<file path="src/rtl/axis_pacer.sv">
// -----------------------------------------------------------------------------
// axis_pacer
//
// Purpose:
//   Generates the 'pause' input of the AXI-stream throttle on the NIC egress
//   path. It snoops the throttle's output handshake to follow packet
//   boundaries and to count beats per time window. Two pause sources are
//   combined:
//     - a software pause request, honoured only between packets. If a packet
//       is open, the FSM drains the packet first.
//     - a per-window beat budget, enforced immediately, even mid-packet.
//   All outputs are registered. The deciding event (budget-reaching beat,
//   tlast beat in DRAIN) is the last beat passed; pause is high the next cycle.
//
// Parameters:
//   WW  width of cfg_window and of the window cycle counter
//   BW  width of cfg_beats and of the beats-used counter
//
// Ports:
//   clk                in   clock
//   reset              in   synchronous reset, active-high
//   sw_pause           in   software pause request (level)
//   cfg_window[WW]     in   window length in cycles, 0 behaves as 1
//   cfg_beats[BW]      in   max beats per window, 0 disables the budget
//   mon_tvalid         in   snooped throttle output tvalid
//   mon_tready         in   snooped throttle output tready
//   mon_tlast          in   snooped throttle output tlast
//   pause              out  pause request to the throttle (registered)
//   sw_paused          out  FSM is in PAUSED
//   budget_hold        out  budget for the current window is exhausted
//   in_packet          out  a packet is open (beat seen, tlast not yet seen)
//   stat_beats[32]         out  (AXIS_PACER_STATS_EN only) handshake count
//   stat_pause_cycles[32]  out  (AXIS_PACER_STATS_EN only) cycles with pause=1
//
// Optional feature:
//   Define AXIS_PACER_STATS_EN to add the two free-running statistics
//   counters. They wrap modulo 2^32 and clear only on reset. Without the
//   macro, the ports and their logic are absent. All other behaviour is the
//   same in both builds.
// -----------------------------------------------------------------------------
module axis_pacer #(
  parameter int WW = 24,
  parameter int BW = 16
) (
  input  logic          clk,
  input  logic          reset,
  input  logic          sw_pause,
  input  logic [WW-1:0] cfg_window,
  input  logic [BW-1:0] cfg_beats,
  input  logic          mon_tvalid,
  input  logic          mon_tready,
  input  logic          mon_tlast,
  output logic          pause,
  output logic          sw_paused,
  output logic          budget_hold,
  output logic          in_packet
`ifdef AXIS_PACER_STATS_EN
  ,
  output logic [31:0]   stat_beats,
  output logic [31:0]   stat_pause_cycles
`endif
);

  typedef enum logic [1:0] {
    RUN    = 2'd0,
    DRAIN  = 2'd1,
    PAUSED = 2'd2
  } state_t;

  state_t        state;
  state_t        state_next;
  logic [WW-1:0] win_cnt;
  logic [WW-1:0] win_cnt_next;
  logic [WW-1:0] win_last;
  logic          win_wrap;
  logic [BW-1:0] beats_used;
  logic [BW-1:0] beats_used_next;
  logic          hs;
  logic          in_packet_next;
  logic          budget_next;

  assign hs = mon_tvalid & mon_tready;

  // Packet tracking. A beat with tlast closes the packet. Any other beat
  // opens it or keeps it open.
  always_comb begin
    in_packet_next = in_packet;
    if (hs) begin
      in_packet_next = ~mon_tlast;
    end else begin
      in_packet_next = in_packet;
    end
  end

  // Software-pause FSM. Moving to PAUSED waits until no packet is open,
  // including a packet whose first beat passes in this same cycle.
  always_comb begin
    state_next = state;
    case (state)
      RUN: begin
        if (sw_pause) begin
          if (in_packet_next) begin
            state_next = DRAIN;
          end else begin
            state_next = PAUSED;
          end
        end else begin
          state_next = RUN;
        end
      end
      DRAIN: begin
        if (!sw_pause) begin
          state_next = RUN;
        end else if (!in_packet_next) begin
          state_next = PAUSED;
        end else begin
          state_next = DRAIN;
        end
      end
      PAUSED: begin
        if (!sw_pause) begin
          state_next = RUN;
        end else begin
          state_next = PAUSED;
        end
      end
      default: begin
        state_next = RUN;
      end
    endcase
  end

  // Window counter. The counter wraps after max(cfg_window,1) cycles. The
  // compare is >= so that shrinking cfg_window below the running count
  // forces a wrap right away instead of running to all-ones.
  always_comb begin
    win_last     = {WW{1'b0}};
    win_wrap     = 1'b0;
    win_cnt_next = win_cnt;
    if (cfg_window == {WW{1'b0}}) begin
      win_last = {WW{1'b0}};
    end else begin
      win_last = cfg_window - {{(WW-1){1'b0}}, 1'b1};
    end
    win_wrap = (win_cnt >= win_last);
    if (win_wrap) begin
      win_cnt_next = {WW{1'b0}};
    end else begin
      win_cnt_next = win_cnt + {{(WW-1){1'b0}}, 1'b1};
    end
  end

  // Beat budget. A beat in the wrap cycle belongs to the new window. The
  // count saturates, so a huge window can never wrap the count back under
  // the budget.
  always_comb begin
    beats_used_next = beats_used;
    if (win_wrap) begin
      beats_used_next = {{(BW-1){1'b0}}, hs};
    end else if (hs && (beats_used != {BW{1'b1}})) begin
      beats_used_next = beats_used + {{(BW-1){1'b0}}, 1'b1};
    end else begin
      beats_used_next = beats_used;
    end
    budget_next = (cfg_beats != {BW{1'b0}}) && (beats_used_next >= cfg_beats);
  end

  // State, counters and registered outputs. Outputs are computed from next
  // state, so pause rises in the cycle after the deciding beat.
  always_ff @(posedge clk) begin
    if (reset) begin
      state       <= RUN;
      win_cnt     <= {WW{1'b0}};
      beats_used  <= {BW{1'b0}};
      in_packet   <= 1'b0;
      pause       <= 1'b0;
      sw_paused   <= 1'b0;
      budget_hold <= 1'b0;
    end else begin
      state       <= state_next;
      win_cnt     <= win_cnt_next;
      beats_used  <= beats_used_next;
      in_packet   <= in_packet_next;
      pause       <= (state_next == PAUSED) | budget_next;
      sw_paused   <= (state_next == PAUSED);
      budget_hold <= budget_next;
    end
  end

`ifdef AXIS_PACER_STATS_EN
  // Free-running statistics. They count handshakes and cycles where the
  // registered pause is high, wrap naturally, and clear only on reset.
  always_ff @(posedge clk) begin
    if (reset) begin
      stat_beats        <= 32'd0;
      stat_pause_cycles <= 32'd0;
    end else begin
      stat_beats        <= stat_beats + {31'd0, hs};
      stat_pause_cycles <= stat_pause_cycles + {31'd0, pause};
    end
  end
`else
  // This build has no statistics counters.
`endif

endmodule

</file>
<file path="config.mk">
export PLATFORM = ihp-sg13g2
export DESIGN_NAME = axis_pacer
export DESIGN_NICKNAME = d
export VERILOG_FILES = /design/src/rtl/axis_pacer.sv
export SDC_FILE = /design/constraint.sdc
export NUM_CORES = 1
export LEC_CHECK = 0
export BUFFER_PORTS_ARGS = -buffer_cell sg13g2_buf_2
export CAP_MARGIN = 40
export CORE_MARGIN = 20
export CORE_UTILIZATION = 62
export CTS_BUF_LIST = sg13g2_buf_8
export DETAILED_ROUTE_END_ITERATION = 8
export PLACE_DENSITY = 0.91
export SYNTH_ARGS = -nofsm -noshare
export SYNTH_HDL_FRONTEND = slang
export SYNTH_SLANG_ARGS = --single-unit
</file>
<file path="constraint.sdc">
create_clock -name clk -period 2.5 [get_ports clk]
set_clock_uncertainty 0.2 [all_clocks]
set_input_delay 0.25 -clock clk [delete_from_list [all_inputs] [get_ports clk]]
set_output_delay 0.25 -clock clk [all_outputs]
set_load 0.02 [all_outputs]
</file>
==> results_dict.tcl, run 1 <==
set metrics [dict create \
    cts-root-buf "buf_8" \
    dr.pass1.iters 4 \
    maxSlewViolCount 0 \
    crit_required_ns 2.34 \
    synth.ff_latch_count 45 \
    wl_per_cell_um 21.8 \
    path_class "primary input to register" \
    synth_top_area_frac 0.289 \
    period_share 0.977 \
    cp_max_fo 7 \
    antenna_found_initial 0 \
    holdWs_ns 0.0281 \
    dp_cells 674 \
    syn-cell-area_um2 7630 \
    die_y_um 151 \
    stdcell_area_um2 8670 \
    synth_ff_type "dfrbpq_1" \
    max_slew_margin 0.852 \
    netlist-cell-type-count 38 \
    pre_cts_ws_ns -0.0959 \
    syn_inst 593 \
    critPathArrivalTime_ns 2.28 \
    finalWirelength_um 15400 \
    drc_errors 0 \
    worstHoldStart "reset" \
    crit_path_start_kind "primary input" \
    fp.dieArea_um2 22800 \
    num_antenna_cells 0 \
    netlist_top_cells_area "dfrbpq_1 (29%), nor2_1 (7.5%), xnor2_1 (5.9%)" \
    reg2reg_from "win_cnt[1]" \
    nNetsFinal 750 \
    cap_violations 0 \
    yosysMostFrequentCell "nor2_1" \
    start_util 0.653 \
    yosysSeqAreaShare 0.289 \
    yosysWarnings 1 \
    end_kind "register" \
    die_width_um 151 \
    gp_congestion 0.504 \
    synth_top_cell_by_area "dfrbpq_1" \
    syn_avg_cell_area_um2 12.9 \
    grt.total_usage 0.0898 \
    grt_start_max_net_pins 9 \
    reg2reg_depth 12 \
    top_level_ports 50 \
    worst_pin_slew_ns 0.371 \
    cts-htree-levels 3 \
    finalWorstSetupSlack_ns 0.0564 \
    endpoint "pause" \
    vias 4534 \
    instances_no_fill 705 \
    fanout_violations 0 \
    core_um2 11700 \
    cts_buffers 9 \
    ctsHoldBuffers 0 \
    regToRegSetupSlack_ns 0.15 \
    startpoint "cfg_window[1]" \
    clk_pin_slew_ns 0.03 \
    n_tap_cell 0 \
    viasPerCell 6.43 \
    min_path_type "primary input to register" \
    total_leakage_power_nw 233 \
    drtIter0Drc 365 \
    first_global_vias 4095 \
    powerDensity_nw_per_um2 186 \
    outcome "finished, final reports clean" \
    hold_viol 0 \
    ir_worst_vdd_uv 4620 \
    setup-violations-final 0 \
    globalRouteOverflowTotal 0 \
    cts_tree "done" \
    postRouteAntennaNets 0 \
    hpwl_um 12100 \
    clkSinkCount 45 \
    drive_above_1_share 0.136 \
    fmax_ghz 0.409 \
    numPortBuffers 49 \
    grt_pass1_wl_um 23900 \
    clockBufferDepth 2 \
    final.min_clock_period_ns 2.44 \
    syn2layout_area_growth_pct 13.6 \
    row_count 28 \
    clock_latency_ns 0.17 \
    r2r_end "win_cnt[22]" \
    synth_commonest_cells "nor2_1 (79), nand2_1 (47), dfrbpq_1 (45)" \
    post_dp_cell_area_um2 8190 \
    fin_util 0.742 \
]
==> worst max-delay path, cell delays in order <==
cell and delay [ns]:
buf_8 0.06, nor3_2 0.20, nand4_1 0.18, buf_2 0.15, nor3_2 0.12, buf_8 0.11
nand2_2 0.05, a221oi_1 0.19, o21ai_1 0.09, o21ai_1 0.14, a221oi_1 0.15, buf_8 0.12
buf_8 0.08, mux2_1 0.14, nand4_1 0.14, o21ai_1 0.11
==> repair_timing <==
| item | in CTS | in global routing |
|---|---|---|
| setup buffers | 0 | 19 |
| gates resized for setup | 0 | 17 |
| setup endpoints to repair | 0 | 40 |
==> worst min-delay path by stage <==
stage / slack [ns] / end / depth (start not counted)
3_5_place_dp: 0.09 / state[0] / 1
3_3_place_gp: 0.07 / state[0] / 1
4_1_cts: 0.02 / in_packet / 2
5_1_grt: 0.02 / in_packet / 2
2_1_floorplan: 0.07 / win_cnt[23] / 2
6_report: 0.03 / in_packet / 2
==> power by group <==
part / internal, mW / switching, mW
logic: 0.0695 / 0.100
registers: 0.985 / 0.00480
clock network: 0.268 / 0.183
==> layout by cell type, fill, tap and decap left out, types with 17 or more instances in the layout <==
cell type / netlist / layout
a21oi_1: 36 / 34
a221oi_1: 18 / 18
a22oi_1: 17 / 17
buf_1: 23 / 45
buf_2: 14 / 50
dfrbpq_1: 45 / 45
inv_1: 38 / 41
nand2_1: 47 / 45
nand2b_1: 22 / 22
nand3_1: 27 / 27
nor2_1: 79 / 79
nor4_1: 18 / 18
o21ai_1: 42 / 42
tiehi: 1 / 45
xnor2_1: 31 / 31
==> layout make-up <==
class                           count  area, um^2
Sequential cell                    45        2200
Clock inverter                      3        16.3
Timing Repair Buffer              107        1010
Clock buffer                        9         212
Fill cell                         550        3020
Inverter                           38         207
Tie cell                           45         327
Multi-Input combinational cell    458        4690
==> through the flow <==
| step | TNS (ns) | total power, mW |
|---|---|---|
| 2_1_floorplan | 0 | 1.10 |
| 3_3_place_gp | 0 | 1.15 |
| 3_5_place_dp | -2.19 | 1.16 |
| 4_1_cts | 0 | 1.61 |
| 5_1_grt | -0.0602 | 1.67 |
| 6_report | 0 | 1.61 |
==> flip-flops by register name, indices dropped and copies added, names as in the netlist <==
signal / flops
in_packet: 1
pause: 1
win_cnt: 24
state: 1
budget_hold: 1
beats_used: 16
sw_paused: 1
==> logic make-up (layout without fill, tap and decap cells) <==
| kind of cell | Yosys count | after routing | share of synthesized area |
|---|---|---|---|
| and+or+nand+nor | 286 | 286 | 0.344 |
| AOI/OAI and AO/OA | 122 | 122 | 0.166 |
| buffers and inverters | 89 | 157 | 0.101 |
| DFF | 45 | 45 | 0.289 |
| xor gates and xnor gates | 44 | 44 | 0.0837 |
| muxes | 6 | 6 | 0.0143 |
| other | 1 | 45 | 0.000952 |
==> per-layer routing <==
| metal | share of wire | track usage | wire, um | vias to the layer above |
|---|---|---|---|---|
| Metal1 | - | - | - | 2255 |
| Metal2 | 0.52 | 0.239 | 7970 | 2004 |
| Metal3 | 0.39 | 0.128 | 5990 | 269 |
| Metal4 | 0.090 | 0.00514 | 1380 | 6 |
| Metal5 | 0.00098 | 0 | 15 | - |
No activity file was read; power rests on OpenSTA's default activity.
==> run 2, diff against run 1 <==
--- a/config.mk
+++ b/config.mk
@@ -5,8 +5,9 @@
 export SDC_FILE = /design/constraint.sdc
 export NUM_CORES = 1
 export LEC_CHECK = 0
-export BUFFER_PORTS_ARGS = -buffer_cell sg13g2_buf_2
+export BUFFER_PORTS_ARGS = -buffer_cell sg13g2_buf_1
 export CAP_MARGIN = 40
+export CORE_ASPECT_RATIO = 1.5
 export CORE_MARGIN = 20
 export CORE_UTILIZATION = 62
 export CTS_BUF_LIST = sg13g2_buf_8
==> run 2 against run 1 <==
Effect of this change: core utilization fell by 0.65 points; critical path depth did not move; worst setup slack improved by 0.017 ns; maximum frequency rose by 0.71%; critical path type unchanged; critical endpoint is now budget_hold; largest cell class unchanged; largest power group unchanged.
==> results_dict.tcl, run 2 (synthesized netlist as in run 1, its figures left out) <==
set metrics [dict create \
    antenna_found_initial 0 \
    total_leakage_power_nw 241 \
    seqCellArea_um2 2210 \
    grt.total_usage 0.0930 \
    n_fill_cell 564 \
    clkSinkCount 45 \
    critPathArrivalTime_ns 2.27 \
    ir_worst_vdd_uv 2480 \
    dr.pass1.iters 5 \
    grt_pass1_wl_um 25000 \
    finalSetupTns_ns 0 \
    row_count 35 \
    path_class "primary input to register" \
    num_antenna_cells 0 \
    wl_per_cell_um 22.4 \
    first_global_vias 4011 \
    reg_top3 "win_cnt (24), beats_used (16)" \
    grt_start_max_net_pins 9 \
    cap_violations 0 \
    largest_register_ff_count 24 \
    hpwl_um 12700 \
    powerDensity_nw_per_um2 184 \
    finalWirelength_um 16200 \
    die_width_um 131 \
    end_kind "register" \
    fmax_ghz 0.412 \
    cts-htree-levels 3 \
    viasPerCell 6.54 \
    cts_buffers 9 \
    cp_max_fo 8 \
    fp.dieArea_um2 23000 \
    vias 4732 \
    maxSlewViolCount 0 \
    start_util 0.639 \
    postRouteAntennaNets 0 \
    min_path_type "primary input to register" \
    instances_no_fill 723 \
    outcome "finished, final reports clean" \
    rsz0062_at_grt "true" \
    crit_required_ns 2.34 \
    top_level_ports 50 \
    hold_viol 0 \
    n_tap_cell 0 \
    clockBufferDepth 2 \
    clk_pin_slew_ns 0.03 \
    syn2layout_area_growth_pct 15.1 \
    drive_above_1_share 0.0747 \
    clock_latency_ns 0.17 \
    cts-root-buf "buf_8" \
    globalRouteOverflowTotal 0 \
    holdWs_ns 0.0514 \
    gp_congestion 0.545 \
    crit_path_start_kind "primary input" \
    fanout_violations 0 \
    dp_cells 689 \
    final.min_clock_period_ns 2.43 \
    nNetsFinal 768 \
    die_y_um 176 \
    drtIter0Drc 456 \
    cts_tree "done" \
    max_slew_margin 0.873 \
    layout_common_cells "buf_1 (102), nor2_1 (78), nand2_1 (47), tiehi (45), dfrbpq_1 (44)" \
    core_um2 11900 \
    largest_register "win_cnt" \
    worst_pin_slew_ns 0.318 \
    layout_commonest_cell "buf_1" \
    setup-violations-final 0 \
    drc_errors 0 \
    multi_input_area_um2 4690 \
    total_power_mw 1.61 \
    numPortBuffers 49 \
    period_share 0.971 \
]
run 2: cell count changes in the layout (fill, tap and decap cells not counted), moves of 2 or more:
cell | before | now
and4_1 | 7 | 9
and4_2 | 3 | 1
buf_1 | 45 | 102
buf_16 | 0 | 2
buf_2 | 50 | 10
buf_8 | 15 | 13
nand2_1 | 45 | 47
nand2_2 | 2 | 0
nor4_1 | 18 | 16
nor4_2 | 4 | 6
run 2: cell type report:
class,instances,share of cell area
multi-input cells,458,0.534
flip-flops and latches,45,0.251
repair buffers,125,0.127
tie cells,45,0.0372
clock buffers,9,0.0242
inverters,38,0.0236
clock inverters,3,0.00186
run 2: metal layers:
metal	GRT usage	routed length [um]
Metal3	0.0973	5210
Metal5	0	16
Metal4	0.00748	1790
Metal2	0.297	9180
run 2: worst max-delay path, stage by stage:
cell      delay, ns
buf_1          0.09
nor3_2         0.16
nand4_1        0.15
buf_2          0.15
nor2_2         0.11
a221oi_1       0.12
nor4_2         0.22
or4_1          0.13
a21oi_1        0.06
a221oi_1       0.21
buf_8          0.15
buf_16         0.07
nand3b_1       0.08
a22oi_1        0.10
o21ai_1        0.10
o21ai_1        0.10
run 2: report_power, final:
part	internal (mW)	switching [mW]
Combinational	0.0685	0.101
Sequential	0.985	0.00514
Clock	0.268	0.183
Total	1.32	0.289
run 2: worst paths after layout:
check	from	to	slack, ns	depth (start not counted)
setup / recovery	cfg_window[3]	budget_hold	0.07	16
hold / removal	sw_pause	state[0]	0.05	3
setup reg to reg	beats_used[6]	budget_hold	0.09	11
hold reg to reg	sw_paused	state[0]	0.09	1
run 2: metrics by stage:
step	util	cell area, um^2	worst slack, ns
2_1_floorplan	-	7950	0.167
3_5_place_dp	0.688	8210	-0.119
6_report	0.735	8780	0.0736
3_3_place_gp	0.688	8210	-0.0320
4_1_cts	0.707	8440	0.0521
5_1_grt	0.735	8780	-0.0592
run 2: repair_timing:
action,in CTS,in global routing
gates resized for setup,0,25
setup buffers,0,22
setup endpoints to repair,0,24
hold buffers,0,0
==> run 3, diff against run 2 <==
--- a/config.mk
+++ b/config.mk
@@ -5,14 +5,15 @@
 export SDC_FILE = /design/constraint.sdc
 export NUM_CORES = 1
 export LEC_CHECK = 0
+export ABC_AREA = 1
 export BUFFER_PORTS_ARGS = -buffer_cell sg13g2_buf_1
 export CAP_MARGIN = 40
 export CORE_ASPECT_RATIO = 1.5
 export CORE_MARGIN = 20
-export CORE_UTILIZATION = 62
+export CORE_UTILIZATION = 24
 export CTS_BUF_LIST = sg13g2_buf_8
 export DETAILED_ROUTE_END_ITERATION = 8
-export PLACE_DENSITY = 0.91
+export PLACE_DENSITY = 0.46
 export SYNTH_ARGS = -nofsm -noshare
 export SYNTH_HDL_FRONTEND = slang
 export SYNTH_SLANG_ARGS = --single-unit
==> run 3 against run 2 <==
Effect of this change: the run now ends with setup timing unresolved; routed wire length is 19% lower; worst setup slack worse by 0.25 ns; critical endpoint is now pause; die area is 73% higher; core utilization is 39 points lower; global-route usage is 4.8 points lower; critical path type unchanged.
==> results_dict.tcl, run 3 <==
set metrics [dict create \
    crit_required_ns 2.36 \
    layout_common_cells "buf_1 (169), nand2_1 (99), nor2_1 (83), inv_1 (65)" \
    grt_start_max_net_pins 9 \
    finalWirelength_um 13100 \
    synth_top_cell_by_area "dfrbpq_1" \
    fmax_ghz 0.374 \
    cts-htree-levels 3 \
    core_um2 24400 \
    largest_register "win_cnt" \
    n_tap_cell 0 \
    finalWorstSetupSlack_ns -0.174 \
    drive_above_1_share 0.145 \
    synth_commonest_cells "nand2_1 (118), nor2_1 (90), inv_1 (62)" \
    numPortBuffers 49 \
    cpPeakStageDelay_ns 0.18 \
    cts_buffers 9 \
    netlist-cell-type-count 29 \
    setup-violations-final 2 \
    wl_metal4_um 98 \
    wl_metal3_um 5320 \
    hold_viol 0 \
    dp_cells 719 \
    syn-cell-area_um2 6050 \
    dr.pass1.iters 4 \
    antenna_found_initial 0 \
    total_leakage_power_nw 1020 \
    instances_no_fill 745 \
    hpwl_um 10800 \
    fp.dieArea_um2 39800 \
    violations "setup timing" \
    cts-root-buf "buf_8" \
    ir_worst_vdd_uv 1880 \
    syn_avg_cell_area_um2 11.9 \
    finalSetupTns_ns -0.343 \
    seqCellArea_um2 2200 \
    syn_inst 509 \
    gp_congestion 0.540 \
    path_class "primary input to register" \
    netlist_top_cells_area "dfrbpq_1 (36%), nand2_1 (14%), nor2_1 (11%)" \
    wl_per_cell_um 17.6 \
    reg_top3 "win_cnt (24), beats_used (16)" \
    cp_max_fo 7 \
    powerDensity_nw_per_um2 192 \
    n_fill_cell 1714 \
    layout_commonest_cell "buf_1" \
    die_width_um 170 \
    globalRouteOverflowTotal 0 \
    drtIter0Drc 115 \
    grt_pass1_wl_um 20500 \
    top_level_ports 50 \
    first_global_vias 3532 \
    syn2layout_area_growth_pct 37.6 \
    clkSinkCount 45 \
    num_antenna_cells 0 \
    synth_top_area_frac 0.364 \
    crit_top_cell "nand2_2" \
    wl_metal2_um 7700 \
    worst_pin_slew_ns 0.282 \
    start_util 0.248 \
    period_share 1.07 \
    drc_errors 0 \
    yosysMostFrequentCell "nand2_1" \
    largest_register_ff_count 24 \
    clock_latency_ns 0.18 \
    rsz0062_at_grt "true" \
    final.min_clock_period_ns 2.67 \
    max_slew_margin 0.888 \
    crit_path_start_kind "primary input" \
    postRouteAntennaNets 0 \
    cts_tree "done" \
    cap_violations 0 \
    holdWs_ns 0.0354 \
    fanout_violations 0 \
    multi_input_area_um2 3650 \
    synth_ff_type "dfrbpq_1" \
    die_y_um 234 \
    nNetsFinal 790 \
    top_layer "Metal4" \
    critPathArrivalTime_ns 2.54 \
    clk_pin_slew_ns 0.03 \
    post_dp_cell_area_um2 7620 \
    row_count 50 \
    grt.total_usage 0.0450 \
    maxSlewViolCount 0 \
    vias 3576 \
    worst_path_max_delay_cell "nor3_2" \
    viasPerCell 4.80 \
    yosysWarnings 1 \
    yosysSeqAreaShare 0.364 \
    stdcell_area_um2 8330 \
    end_kind "register" \
    outcome "finished with violations" \
    clockBufferDepth 2 \
    min_path_type "primary input to register" \
    synth.ff_latch_count 45 \
]
## run 3: cell count changes in the layout (fill, tap and decap cells not counted), moves of 11 or more
cell,change
a221oi_1,-18
buf_1,+67
a21oi_1,-12
nand2_2,+30
nor3_2,+17
nand2_1,+52
nand2b_1,-16
inv_1,+24
o21ai_1,-32
or2_1,-11
nor2_2,+15
a22oi_1,-17
xnor2_1,-18
## run 3: cell families after synthesis
family | Yosys count | share of synthesized area
DFF | 45 | 0.364
other | 1 | 0.00120
buffers and inverters | 73 | 0.0750
xor gates and xnor gates | 20 | 0.0480
AOI/OAI and AO/OA | 36 | 0.0549
and+or+nand+nor | 334 | 0.457
## run 3: power breakdown
| group | total [mW] | switching (mW) | internal (mW) |
|---|---|---|---|
| sequential | 0.987 | 0.00357 | 0.984 |
| combinational | 0.145 | 0.0810 | 0.0640 |
| clock | 0.465 | 0.196 | 0.268 |
## run 3: layout make-up
class / instances / area share
multi-input combinational: 390 / 0.438
tie: 45 / 0.0392
inverter: 64 / 0.0431
sequential: 45 / 0.265
timing repair buffer: 189 / 0.188
clock inverter: 3 / 0.00196
clock buffer: 9 / 0.0255
## run 3: metal layers
layer   track usage  up-vias
Metal4            0        0
Metal2        0.119     1482
Metal3       0.0670       19
Metal1            -     2075
Metal5            0        -
## run 3: per-stage QoR
stage,setup WS [ns],util,total power [mW]
6_report,-0.174,0.341,1.60
5_1_grt,-0.424,0.341,1.66
4_1_cts,-0.203,0.326,1.61
3_5_place_dp,-0.450,0.312,1.13
3_3_place_gp,-0.427,0.312,1.13
2_1_floorplan,-0.0821,-,1.06
## run 3: path summary, 6_finish.rpt
kind | start | endpoint | slack, ns | cells past startpoint
worst max-delay path | cfg_window[6] | pause | -0.17 | 29
worst min-delay path | sw_pause | state[0] | 0.04 | 3
worst max register to register | beats_used[1] | pause | 0.08 | 23
worst min register to register | win_cnt[8] | win_cnt[8] | 0.11 | 2
## run 3: critical path: cells and delay by family
family,cells,cell delay [ns]
AOI/OAI and AO/OA,1,0.12
and+or+nand+nor,23,1.74
buffers and inverters,5,0.41
## run 3: repair_timing
| item | CTS | global route |
|---|---|---|
| resized for setup | 13 | 48 |
| endpoints found under the hold margin | 0 | 0 |
| pin swaps | 9 | 16 |
| endpoints found under the setup margin | 2 | 24 |
| hold buffers | 0 | 0 |
| setup buffers | 4 | 10 |
